--- config.mk ---
export PLATFORM = asap7
export DESIGN_NAME = pacman_move_ctrl
export DESIGN_NICKNAME = d
export VERILOG_FILES = /design/src/rtl/pacman_move_ctrl_pkg.sv /design/src/rtl/pacman_map_addr.sv /design/src/rtl/pacman_move_ctrl.sv
export SDC_FILE = /design/constraint.sdc
export NUM_CORES = 1
export LEC_CHECK = 0
export ABC_AREA = 1
export BUFFER_PORTS_ARGS = -buffer_cell BUFx2_ASAP7_75t_R
export CAP_MARGIN = 30
export CORE_ASPECT_RATIO = 0.5
export CORE_MARGIN = 2.5
export CORE_UTILIZATION = 55
export CORNER = TC
export DETAILED_ROUTE_END_ITERATION = 10
export PLACE_DENSITY = 0.79
export SYNTH_ARGS = -nofsm -noshare
export SYNTH_HDL_FRONTEND = slang
export SYNTH_SLANG_ARGS = --single-unit
--- constraint.sdc ---
# times in ps, capacitances in fF
create_clock -name clk -period 650 [get_ports clk]
set_clock_uncertainty 20 [all_clocks]
set_input_delay 65 -clock clk [delete_from_list [all_inputs] [get_ports clk]]
set_output_delay 65 -clock clk [all_outputs]
set_load 2 [all_outputs]
--- src/rtl/pacman_move_ctrl_pkg.sv ---
// Shared definitions for the Pac-Man movement controller and the map
// address helper.
//   - Direction indices into the {U,D,L,R} lookup/button vectors.
//   - FSM state encoding of the per-frame lookup sequencer.
//   - Default screen geometry constants.
package pacman_move_ctrl_pkg;

    localparam int SCREEN_W    = 640;
    localparam int SCREEN_H    = 480;
    localparam int SPRITE_EDGE = 22;

    // Bit positions inside 4-bit {U,D,L,R} vectors.
    localparam logic [1:0] DIR_R = 2'd0;
    localparam logic [1:0] DIR_L = 2'd1;
    localparam logic [1:0] DIR_D = 2'd2;
    localparam logic [1:0] DIR_U = 2'd3;

    typedef enum logic [2:0] {
        ST_IDLE   = 3'd0,
        ST_QL     = 3'd1,
        ST_QR     = 3'd2,
        ST_QU     = 3'd3,
        ST_QD     = 3'd4,
        ST_CAPD   = 3'd5,
        ST_UPDATE = 3'd6
    } moveState_t;

endpackage

--- src/rtl/pacman_map_addr.sv ---
// Combinational neighbour-address generator for the boolean map.
// Ports:
//   x, y      sprite position
//   dir       neighbour direction (DIR_R/L/D/U)
//   addr      row-major map address of the neighbour pixel, 0 when out of bounds
//   inBounds  1 when the neighbour lies inside the movement area
module pacman_map_addr
    import pacman_move_ctrl_pkg::*;
#(
    parameter int WIDTH  = SCREEN_W,
    parameter int HEIGHT = SCREEN_H,
    parameter int SPRITE = SPRITE_EDGE,
    parameter int ADDR_W = 19
) (
    input  logic [9:0]        x,
    input  logic [8:0]        y,
    input  logic [1:0]        dir,
    output logic [ADDR_W-1:0] addr,
    output logic              inBounds
);

    localparam logic [ADDR_W-1:0] WIDTH_A = ADDR_W'(WIDTH);
    localparam logic [ADDR_W-1:0] ONE_A   = {{(ADDR_W-1){1'b0}}, 1'b1};
    localparam logic [9:0]        X_MAX   = 10'(WIDTH - SPRITE);
    localparam logic [8:0]        Y_MAX   = 9'(HEIGHT - SPRITE);

    logic [ADDR_W-1:0] colA;
    logic [ADDR_W-1:0] rowA;

    always_comb begin
        colA     = ADDR_W'(x);
        rowA     = ADDR_W'(y);
        inBounds = 1'b0;
        case (dir)
            DIR_L: begin
                inBounds = (x != 10'd0);
                colA     = ADDR_W'(x) - ONE_A;
            end
            DIR_R: begin
                inBounds = (x < X_MAX);
                colA     = ADDR_W'(x) + ONE_A;
            end
            DIR_U: begin
                inBounds = (y != 9'd0);
                rowA     = ADDR_W'(y) - ONE_A;
            end
            DIR_D: begin
                inBounds = (y < Y_MAX);
                rowA     = ADDR_W'(y) + ONE_A;
            end
            default: ;
        endcase
        // Out-of-bounds neighbours would wrap; never put such an address on the bus.
        addr = inBounds ? (colA + WIDTH_A * rowA) : '0;
    end

endmodule

--- src/rtl/pacman_move_ctrl.sv ---
// Pac-Man movement controller. Time-multiplexes the single boolean-map RAM
// port to fetch the four neighbour cells once per frame, then applies one
// movement step, and owns the sprite position and title-screen flag.
// Ports:
//   clk         system / map RAM clock
//   reset       synchronous active-low reset
//   frame_tick  end-of-frame level; rising edge starts a lookup sequence
//   btn_u/d/l/r direction buttons (level), latched at sequence start
//   btn_c       start button, clears start_game
//   map_addr    map read address (0 when idle or neighbour out of bounds)
//   map_data    map read data, one cycle after map_addr
//   pos_x/pos_y sprite position
//   allowed     {U,D,L,R} results of the last completed sequence
//   busy        lookup sequence in progress
//   move_done   one-cycle pulse in the position-commit cycle
//   overrun     sticky: a tick edge arrived while busy
//   start_game  title screen active
module pacman_move_ctrl
    import pacman_move_ctrl_pkg::*;
#(
    parameter int WIDTH   = SCREEN_W,
    parameter int HEIGHT  = SCREEN_H,
    parameter int SPRITE  = SPRITE_EDGE,
    parameter int START_X = 310,
    parameter int START_Y = 230,
    parameter int ADDR_W  = 19,
    parameter int MAP_DW  = 2
) (
    input  logic              clk,
    input  logic              reset,
    input  logic              frame_tick,
    input  logic              btn_u,
    input  logic              btn_d,
    input  logic              btn_l,
    input  logic              btn_r,
    input  logic              btn_c,
    output logic [ADDR_W-1:0] map_addr,
    input  logic [MAP_DW-1:0] map_data,
    output logic [9:0]        pos_x,
    output logic [8:0]        pos_y,
    output logic [3:0]        allowed,
    output logic              busy,
    output logic              move_done,
    output logic              overrun,
    output logic              start_game
);

    moveState_t        state;
    moveState_t        stateNext;
    logic              tickPrev;
    logic              tickEdge;
    logic [3:0]        btnLat;
    logic [3:0]        hitLat;
    logic              reqInB_p0;
    logic              issueVld;
    logic [1:0]        issueDir;
    logic [ADDR_W-1:0] calcAddr;
    logic              calcInB;
    logic              hit;
    logic [9:0]        xNext;
    logic [8:0]        yNext;

    assign tickEdge  = frame_tick & ~tickPrev;
    assign busy      = (state != ST_IDLE);
    assign move_done = (state == ST_UPDATE);
    // The in-bounds flag travels one cycle behind its address, alongside the RAM latency.
    assign hit       = (map_data != '0) & reqInB_p0;

    pacman_map_addr #(
        .WIDTH  (WIDTH),
        .HEIGHT (HEIGHT),
        .SPRITE (SPRITE),
        .ADDR_W (ADDR_W)
    ) uMapAddr (
        .x        (pos_x),
        .y        (pos_y),
        .dir      (issueDir),
        .addr     (calcAddr),
        .inBounds (calcInB)
    );

    always_comb begin
        stateNext = state;
        issueVld  = 1'b0;
        issueDir  = DIR_L;
        case (state)
            ST_IDLE:   if (tickEdge) stateNext = ST_QL;
            ST_QL: begin
                issueVld  = 1'b1;
                issueDir  = DIR_L;
                stateNext = ST_QR;
            end
            ST_QR: begin
                issueVld  = 1'b1;
                issueDir  = DIR_R;
                stateNext = ST_QU;
            end
            ST_QU: begin
                issueVld  = 1'b1;
                issueDir  = DIR_U;
                stateNext = ST_QD;
            end
            ST_QD: begin
                issueVld  = 1'b1;
                issueDir  = DIR_D;
                stateNext = ST_CAPD;
            end
            ST_CAPD:   stateNext = ST_UPDATE;
            ST_UPDATE: stateNext = ST_IDLE;
            default:   stateNext = ST_IDLE;
        endcase
        map_addr = issueVld ? calcAddr : '0;
    end

    // Left beats right and up beats down; the two axes are independent.
    always_comb begin
        xNext = pos_x;
        yNext = pos_y;
        if (btnLat[DIR_L] && hitLat[DIR_L]) begin
            xNext = pos_x - 10'd1;
        end else if (btnLat[DIR_R] && hitLat[DIR_R]) begin
            xNext = pos_x + 10'd1;
        end
        if (btnLat[DIR_U] && hitLat[DIR_U]) begin
            yNext = pos_y - 9'd1;
        end else if (btnLat[DIR_D] && hitLat[DIR_D]) begin
            yNext = pos_y + 9'd1;
        end
    end

    // Control and position state
    always_ff @(posedge clk) begin
        if (!reset) begin
            state      <= ST_IDLE;
            tickPrev   <= 1'b0;
            pos_x      <= 10'(START_X);
            pos_y      <= 9'(START_Y);
            allowed    <= 4'd0;
            overrun    <= 1'b0;
            start_game <= 1'b1;
        end else begin
            state    <= stateNext;
            tickPrev <= frame_tick;
            if (btn_c) begin
                start_game <= 1'b0;
            end
            if (tickEdge && (state != ST_IDLE)) begin
                overrun <= 1'b1;
            end
            if (state == ST_UPDATE) begin
                allowed <= hitLat;
                if (!start_game) begin
                    pos_x <= xNext;
                    pos_y <= yNext;
                end
            end
        end
    end

    // Lookup datapath: button latch and per-direction result capture
    always_ff @(posedge clk) begin
        reqInB_p0 <= issueVld & calcInB;
        if ((state == ST_IDLE) && tickEdge) begin
            btnLat <= {btn_u, btn_d, btn_l, btn_r};
        end
        case (state)
            ST_QR:   hitLat[DIR_L] <= hit;
            ST_QU:   hitLat[DIR_R] <= hit;
            ST_QD:   hitLat[DIR_U] <= hit;
            ST_CAPD: hitLat[DIR_D] <= hit;
            default: ;
        endcase
    end

endmodule

==> results of run 1 <==
## power breakdown
group | switching (mW) | internal (mW) | total (mW)
clock | 0.0265 | 0.0162 | 0.0428
sequential | 0.00670 | 0.0831 | 0.0899
combinational | 0.113 | 0.0968 | 0.210
total | 0.146 | 0.196 | 0.342
## sequential cells by signal, summed over array words and instances (netlist names)
| register | count |
|---|---|
| state | 3 |
| hitLat | 4 |
| pos_y | 9 |
| start_game | 1 |
| overrun | 1 |
| btnLat | 4 |
| reqInB_p0 | 1 |
| allowed | 4 |
| pos_x | 10 |
| tickPrev | 1 |
## cells by family after synthesis
kind of cell	Yosys count	share of synthesized area, %
and+or+nand+nor	268	35.12
AOI/OAI and AO/OA	225	31.67
buffers and inverters	122	9.093
xor gates and xnor gates	42	8.626
DFF	38	14.19
adders and majority gates	5	1.307
## final cells by class
type	instances	area share, %
Clock inverter	3	0.2667
Multi-Input combinational cell	540	65.58
Inverter	92	4.565
Sequential cell	38	11.94
Timing Repair Buffer	163	15.22
Tap cell	60	1.883
Clock buffer	5	0.5491
## cells in the final DEF (no fill, tap or decap), types with 5 or more instances in the layout
cell | synthesis | final
AO221x1 | 5 | 5
AND3x1 | 20 | 20
NOR3x1 | 10 | 9
FAx1 | 5 | 5
AND2x2 | 26 | 25
AOI21x1 | 60 | 60
NOR2x1 | 82 | 77
BUFx2 | 20 | 52
BUFx4 | 0 | 5
NAND2x2 | 15 | 20
INVx2 | 4 | 8
BUFx6f | 3 | 11
OR4x1 | 5 | 5
NOR2x2 | 7 | 12
BUFx3 | 3 | 100
AO21x1 | 46 | 46
OA21x2 | 34 | 34
OAI21x1 | 69 | 69
INVx1 | 86 | 82
OR3x1 | 17 | 17
NAND2x1 | 62 | 57
XOR2x2 | 38 | 38
NAND3x1 | 17 | 15
DFFHQNx1 | 38 | 37
## worst max-delay path, cell delays in order, from the launching register on
cell      delay (ps)
DFFHQNx1          60
BUFx3             28
NOR2x2            21
AND2x4            28
NAND2x2           14
NAND3x1           28
NAND2x2           14
NOR2x1            16
INVx2             11
NAND2x1           15
FAx1              24
INVx1             20
OAI21x1           15
NAND2x1           17
AOI21x1           13
OR3x1             34
OAI21x1           12
FAx1              62
XOR2x2            47
OAI21x1           13
OAI21x1           17
AND2x2            25
NOR2x2            11
BUFx6f            18
## repair_timing
action                                  4_1_cts  5_1_grt
pin swaps                                    27       19
endpoints found under the hold margin         1        0
endpoints found under the setup margin        3        6
gates resized for setup                      15        5
setup buffers                                14       18
hold buffers                                  1        0
## routing by layer
| metal | GRT usage, % | vias up | share of wire [%] | routed length [µm] |
|---|---|---|---|---|
| M7 | 0 | - | 0 | 0 |
| M2 | 16.16 | 3448 | 39 | 668 |
| M3 | 14.56 | 306 | 50 | 858 |
| M4 | 1.899 | 44 | 9.6 | 165 |
| M1 | - | 2574 | - | - |
| M6 | 0 | 0 | 0 | 0 |
| M5 | 1.097 | 0 | 2.0 | 34 |
## worst max path at each step
stage                     cells after the start      endpoint  slack (ps)
after floorplan                              20  map_addr[17]         -28
after global placement                       23  map_addr[17]         -17
after detailed placement                     23  map_addr[17]         -28
after CTS                                    22  map_addr[17]         -66
after global routing                         21  map_addr[17]         -87
final                                        23  map_addr[17]         -59
## stage by stage
step	TNS [ps]	hold slack, ps	setup WS (ps)	cells	power [mW]
2_1_floorplan	-31.83	30.61	-28.27	700	0.2523
3_3_place_gp	-23.77	31.63	-17.08	861	0.2876
3_5_place_dp	-45.40	32.74	-28.38	861	0.2896
4_1_cts	-144.2	3.661	-65.60	884	0.3342
5_1_grt	-238.8	2.218	-86.58	901	0.3564
6_report	-131.8	4.849	-58.84	901	0.3422
==> results.toml, run 1 <==
[synthesis]
synthesis.area_um2 = 78.09
synth_top_area_share_pct = 14.19
ys_warn_count = 1
synth_area_leader_cell = "DFFHQNx1"
synth_cells = 700
synth_flop_cell = "DFFHQNx1"
yosysMostFrequentCell = "INVx1"
ys_seq_elements = 38
ys_top_cells_by_count = "86 x INVx1, 82 x NOR2x1, 69 x OAI21x1, 62 x NAND2x1, 60 x AOI21x1"
ys_seq_area_share_pct = 14.19
async_reset_ff_share_pct = 0
syn_nets = 715
yosys-top-cells-area = "DFFHQNx1 14%, OAI21x1 10%, NOR2x1 9.2%, AOI21x1 9.0%, XOR2x2 7.8%"
synth.distinct_cells = 37
syn_area_per_cell_um2 = 0.1116

[timing]
fmax_mhz = 1411
hold_viol_final = 0
setup_ws_ps = -58.84
slew_violations = 0
worstMarginPinSlew_ps = 128.2
post-route-period-util_pct = 109.1
finalSetupViolations = 3
rsz0062_at_grt = "true"
relSlewSlack_pct = 59.94
min_period_ps = 708.8

[cts]
cts_made_buffers = 5
cts_tree = "done"
clock_latency_ps = 58
clockBufferDepth = 2
clkSinkCount = 38
root_buffer = "BUFx4"
path_clk_slew_ps = 26
htreeDepth = 2

[critical_path]
required_ps = 565
cp-startpoint = "pos_y[0]$_SDFFE_PN0P_"
r2r_setup_slack_ps = 209
r2r-end = "pos_x[7]$_SDFFE_PN0P_"
worst_r2r_path_depth = 9
path_class = "reg2out"
end_kind = "primary output"
r2r_start = "state[1]$_SDFFE_PN0P_"
critical_path.max_fanout = 5
critPathArrivalTime_ps = 624
start_kind = "flop"

[place]
gp_routability_congestion = 0.5841
dp_hpwl_mm = 1.423
postPlaceCellArea_um2 = 88.35
port_buffers = 55

[power_and_ir_drop]
p_per_area_nw_per_um2 = 3682
p_leak_nw = 108.6
peakVddDrop_mv = 1.668

[routing]
dr.pass1.iters = 4
drtIter0Drc = 119
route.detailed.drc = 0
wl_per_cell_um = 1.916
vias = 6372
vias_per_cell = 7.072
postRouteAntennaNets = 0
drt_wl_total_mm = 1.726

[layout]
multi_input_area_um2 = 60.94
drive_gt1_share_pct = 38.76
diodes = 0
nFillCells = 712
final-seq-area_um2 = 11.10
postLayoutCellArea_um2 = 92.93
final_nets = 855
fin_util_pct = 68.32
area_growth_pct = 19.01

[floorplan]
core_um2 = 136.0
fp.dieH_um = 13.43
start_util_pct = 57.41
num_rows = 30
dieWidth_um = 21.85
io-pin-count = 56
die-area_um2 = 293.4

[outcome]
status = "finished, violations left"
violations = "negative setup slack"

[global_route]
grt_use_total_pct = 7.038
grt_overflow = 0
grt_pass1_vias = 5838
grt_start_max_net_pins = 18
grt_pass1_wl_mm = 2.787

[min_path]
whs_path_depth = 2
hold_path.startpoint = "btn_r"
hold_end = "btnLat[0]$_DFFE_PP_"
hp-class = "in2reg"

[run]
drv_cap = 0
(Power assumes the default switching activity.)
==> inputs of run 2 (changes only) <==
==> constraint.sdc (replaced) <==
# times in ps, capacitances in fF
create_clock -name clk -period 605 [get_ports clk]
set_clock_uncertainty 20 [all_clocks]
set_input_delay 60.5 -clock clk [delete_from_list [all_inputs] [get_ports clk]]
set_output_delay 60.5 -clock clk [all_outputs]
set_load 2 [all_outputs]
==> run 2 against run 1 <==
Final cell count is 7.5% higher. Global-route usage is 0.35 points higher. Clock power is 7.9% higher. Sequential power is 7.1% higher. The flow still finishes with violations (negative setup slack). Largest power group unchanged. Total power is 11% higher.
==> results.toml, run 2 (synthesized netlist as in run 1, its figures left out) <==
[timing]
post-route-period-util_pct = 117.4
hold_viol_final = 0
fmax_mhz = 1408
setup_ws_ps = -105.0
relSlewSlack_pct = 59.72
slew_violations = 0
finalSetupViolations = 6
min_period_ps = 710.0
rsz0062_at_grt = "true"
worstMarginPinSlew_ps = 128.9

[cts]
path_clk_slew_ps = 26
clockBufferDepth = 2
root_buffer = "BUFx4"
cts_made_buffers = 5
cts_tree = "done"
clkSinkCount = 38
clock_latency_ps = 59
htreeDepth = 2

[floorplan]
io-pin-count = 56
die-area_um2 = 293.4
num_rows = 30
fp.dieH_um = 13.43
dieWidth_um = 21.85
start_util_pct = 57.41
core_um2 = 136.0

[place]
postPlaceCellArea_um2 = 94.86
port_buffers = 55
dp_hpwl_mm = 1.494
gp_routability_congestion = 0.5959
dpl_worst_slack_ps = -47.65

[power_and_ir_drop]
p_leak_nw = 123.5
p_per_area_nw_per_um2 = 3809
total_power_uw = 378.1
peakVddDrop_mv = 1.814

[global_route]
grt_overflow = 0
grt_use_total_pct = 7.392
grt_pass1_wl_mm = 2.931
grt_start_max_net_pins = 18
grt_pass1_vias = 6321

[run]
drv_cap = 0

[layout]
postLayoutCellArea_um2 = 99.28
biggestRegsByFlops = "pos_x: 10 flops, pos_y: 9 flops"
area_growth_pct = 27.13
final_cell_mix = "155 x BUFx3, 80 x INVx1, 77 x NOR2x1"
final_common_cell = "BUFx3"
top_register = "pos_x"
diodes = 0
fin_util_pct = 72.98
final_nets = 923
largest_reg_flops = 10
drive_gt1_share_pct = 43.34

[critical_path]
required_ps = 525
critical_path.max_fanout = 8
path_class = "reg2out"
critPathArrivalTime_ps = 630
end_kind = "primary output"
r2r_setup_slack_ps = 178
start_kind = "flop"

[routing]
postRouteAntennaNets = 0
wl_m4_um = 178
dr.pass1.iters = 4
drtIter0Drc = 144
route.detailed.drc = 0
wl_m2_um = 658
wl_per_cell_um = 1.828
vias = 6621
vias_per_cell = 6.833
drt_wl_total_mm = 1.771
wl_m3_um = 901

[outcome]
violations = "negative setup slack"
status = "finished, violations left"

[min_path]
hp-class = "in2reg"
[run 2: cell count changes in the layout (fill, tap and decap cells not counted)]
| cell | before | now |
|---|---|---|
| AND2x2 | 25 | 26 |
| INVx2 | 8 | 10 |
| BUFx6f | 11 | 22 |
| INVx1 | 82 | 80 |
| BUFx2 | 52 | 54 |
| NAND2x1 | 57 | 58 |
| NOR3x1 | 9 | 10 |
| BUFx3 | 100 | 155 |
| AND2x4 | 1 | 0 |
| NAND2x2 | 20 | 19 |
| NOR3x2 | 2 | 1 |
[run 2: path summary, 6_finish.rpt]
kind                                               from                      end  cells after the start
worst max-delay path              pos_y[1]$_SDFFE_PN1P_             map_addr[17]                     23
worst min-delay path                              btn_c  start_game$_SDFFE_PN1P_                      3
worst max register to register    state[1]$_SDFFE_PN0P_    pos_x[3]$_SDFFE_PN0P_                      9
worst min register to register  start_game$_SDFFE_PN1P_  start_game$_SDFFE_PN1P_                      1
[run 2: power breakdown]
group / switching [mW] / internal [mW]
sequential: 0.00694 / 0.0893
clock: 0.0288 / 0.0174
combinational: 0.124 / 0.112
total: 0.159 / 0.219
[run 2: final cells by class]
class,count,area (µm²)
inverters,92,4.272
well taps,60,1.750
repair buffers,231,20.70
flip-flops and latches,38,11.10
clock inverters,3,0.2479
fillers,690,36.76
clock buffers,5,0.5103
multi-input cells,540,60.70
[run 2: layer usage]
layer  up-vias  track usage, %  part of all wire [%]
M1        2711               -                     -
M2        3539           16.54                    37
M3         328           15.77                    51
M4          43           1.964                    10
M5           0           1.055                   1.8
M6           0               0                     0
M7           -               0                     0
[run 2: metrics by stage]
stage | cells | TNS (ps) | hold WS [ps]
after floorplan | 700 | -126.5 | 30.61
after global placement | 928 | -65.09 | 31.57
after detailed placement | 928 | -84.32 | 32.85
after CTS | 955 | -294.2 | 0.4881
after global routing | 969 | -531.5 | 3.750
final | 969 | -335.7 | 5.917
[run 2: timing repair]
action                                  in CTS  in global routing
setup buffers                               17                 14
gates resized for setup                     12                 10
pin swaps                                   17                 33
endpoints found under the setup margin       7                  8
hold endpoints to repair                     3                  3
hold buffers                                 3                  3
[run 2: critical path: stages, from the launching register on]
cell	delay, ps
DFFHQNx1	70
BUFx6f	32
BUFx6f	20
NOR3x1	15
OAI21x1	16
NAND3x2	32
NOR2x1	24
INVx2	13
NAND2x1	13
FAx1	32
INVx1	20
OAI21x1	19
NAND2x1	13
AOI21x1	15
OR3x1	22
OAI21x1	15
FAx1	53
BUFx3	24
XOR2x2	35
OAI21x1	13
OAI21x1	17
AND2x2	25
NOR2x2	11
BUFx6f	18
==> inputs of run 3 (changes only) <==
--- a/config.mk
+++ b/config.mk
@@ -8,12 +8,13 @@
 export ABC_AREA = 1
 export BUFFER_PORTS_ARGS = -buffer_cell BUFx2_ASAP7_75t_R
 export CAP_MARGIN = 30
-export CORE_ASPECT_RATIO = 0.5
+export CORE_ASPECT_RATIO = 2
 export CORE_MARGIN = 2.5
 export CORE_UTILIZATION = 55
 export CORNER = TC
 export DETAILED_ROUTE_END_ITERATION = 10
-export PLACE_DENSITY = 0.79
+export PLACE_DENSITY = 0.84
+export SLEW_MARGIN = 20
 export SYNTH_ARGS = -nofsm -noshare
 export SYNTH_HDL_FRONTEND = slang
 export SYNTH_SLANG_ARGS = --single-unit
==> run 3 against run 2 <==
The flow still finishes with violations (negative setup slack). Sequential share of layout area barely moved. Total power grew 0.42%. First-iteration DRC count shrank 18%. Register-to-register slack got worse by 14 ps. Die area about the same. Sequential power barely moved. Global-route usage rose by 0.76 points. Non-clock buffer count is 13 lower. Utilization is 1.1 points lower. Combinational power is essentially flat.
==> results.toml, run 3 (synthesized netlist as in run 1, its figures left out) <==
[outcome]
status = "finished, violations left"
violations = "negative setup slack"

[critical_path]
path_class = "reg2out"
critPathArrivalTime_ps = 627
start_kind = "flop"
critical_path.max_fanout = 6
end_kind = "primary output"
required_ps = 525

[power_and_ir_drop]
p_leak_nw = 118.5
p_switching_uw = 160.6
seqPwrFrac_pct = 25.4
p_per_area_nw_per_um2 = 3830
combPwrFrac_pct = 62.2
intPower_uw = 219.0
peakVddDrop_mv = 1.792
clockPowerShare_pct = 12.3
p_sw_share_pct = 42.30
total_power_uw = 379.7

[routing]
dr.pass1.iters = 4
drt_wl_total_mm = 2.006
wl_m2_um = 504
wl_per_cell_um = 1.971
vias = 6727
drtIter0Drc = 118
postRouteAntennaNets = 0
route.detailed.drc = 0
wl_m4_um = 148
vias_per_cell = 6.608
wl_m3_mm = 1.267

[layout]
drive_gt1_share_pct = 41.85
fin_util_pct = 71.91
largest_reg_flops = 10
final_cell_mix = "150 x BUFx3, 82 x INVx1, 80 x NOR2x1"
postLayoutCellArea_um2 = 99.13
top_register = "pos_x"
diodes = 0
area_growth_pct = 26.94
final_common_cell = "BUFx3"
biggestRegsByFlops = "pos_x: 10 flops, pos_y: 9 flops"
final_nets = 910

[cts]
clkSinkCount = 38
clock_latency_ps = 58
path_clk_slew_ps = 24
htreeDepth = 2
cts_made_buffers = 5
clockBufferDepth = 2
root_buffer = "BUFx4"
cts_tree = "done"

[timing]
relSlewSlack_pct = 53.73
fmax_mhz = 1414
holdWs_ps = 5.703
post-route-period-util_pct = 116.9
finalSetupViolations = 6
hold_viol_final = 0
setup_ws_ps = -102.4
rsz0062_at_grt = "true"
slew_violations = 0
worstMarginPinSlew_ps = 148.1
min_period_ps = 707.4

[floorplan]
start_util_pct = 56.65
dieWidth_um = 13.43
core_um2 = 137.9
io-pin-count = 56
die-area_um2 = 293.3
num_rows = 61
fp.dieH_um = 21.85

[global_route]
grt_pass1_wl_mm = 3.171
grt_start_max_net_pins = 18
grt_overflow = 0
grt_use_total_pct = 8.151
grt_pass1_vias = 6881

[run]
drv_cap = 0

[place]
postPlaceCellArea_um2 = 95.44
gp_routability_congestion = 0.6085
port_buffers = 55
dp_hpwl_mm = 1.693

[min_path]
hp-class = "in2reg"
==> run 3: cell types whose count changed in the layout (fill, tap and decap cells not counted), sizes merged <==
| cell | change |
|---|---|
| INV | -1 |
| BUF | -12 |
==> run 3: cell type report <==
cell class / instances / area (µm²)
Inverter: 92 / 4.243
Tap cell: 122 / 3.558
Fill cell: 628 / 38.72
Multi-Input combinational cell: 540 / 60.52
Clock buffer: 6 / 0.6269
Clock inverter: 2 / 0.1458
Sequential cell: 38 / 11.08
Timing Repair Buffer: 218 / 18.95
==> run 3: critical path: stages, from the launching register on <==
cell	delay, ps
DFFHQNx1	61
BUFx3	27
NAND2x2	13
NOR2x2	26
BUFx6f	25
AOI21x1	14
OAI21x1	21
NAND3x1	32
NAND2x2	15
FAx1	31
INVx1	20
OAI21x1	19
NAND2x1	13
AOI21x1	15
OR3x1	22
OAI21x1	15
FAx1	52
BUFx3	25
XOR2x2	35
OAI21x1	13
OAI21x1	17
AND2x2	25
NOR2x2	12
BUFx6f	19
==> run 3: final timing paths <==
kind                                 from                 endpoint  slack [ps]  depth (start not counted)
hold / removal                      btn_c  start_game$_SDFFE_PN1P_           6                          3
setup / recovery    state[1]$_SDFFE_PN0P_             map_addr[17]        -102                         23
setup reg to reg      hitLat[1]$_DFFE_PP_    pos_x[7]$_SDFFE_PN0P_         164                          7
hold reg to reg   start_game$_SDFFE_PN1P_  start_game$_SDFFE_PN1P_          32                          1
==> run 3: power by group through the flow <==
| stage | logic, mW | clock network (mW) | registers (mW) |
|---|---|---|---|
| detailed placement | 0.217 | 0 | 0.0998 |
| floorplan | 0.172 | 0 | 0.0986 |
| global placement | 0.213 | 0 | 0.0996 |
| CTS | 0.230 | 0.0471 | 0.0966 |
| finish | 0.236 | 0.0469 | 0.0966 |
| global route | 0.246 | 0.0491 | 0.0971 |
==> run 3: through the flow <==
| stage | std cells | setup TNS, ps | setup slack [ps] |
|---|---|---|---|
| 2_1_floorplan | 700 | -126.5 | -68.28 |
| 3_3_place_gp | 980 | -70.05 | -40.36 |
| 3_5_place_dp | 980 | -96.68 | -52.29 |
| 4_1_cts | 1006 | -290.8 | -95.89 |
| 5_1_grt | 1018 | -488.1 | -129.7 |
| 6_report | 1018 | -325.8 | -102.4 |
==> run 3: what timing repair did <==
item,4_1_cts,5_1_grt
hold endpoints to repair,1,5
hold buffers,1,5
setup buffers,18,8
gates resized for setup,7,4
pin swaps,25,14
endpoints found under the setup margin,7,7
==> run 3: metal layers <==
| layer | share of wire [%] | global-route usage (%) |
|---|---|---|
| M7 | 0 | 0 |
| M6 | 0 | 0 |
| M5 | 4.2 | 2.665 |
| M4 | 7.4 | 2.194 |
| M3 | 63 | 21.85 |
| M2 | 25 | 11.61 |
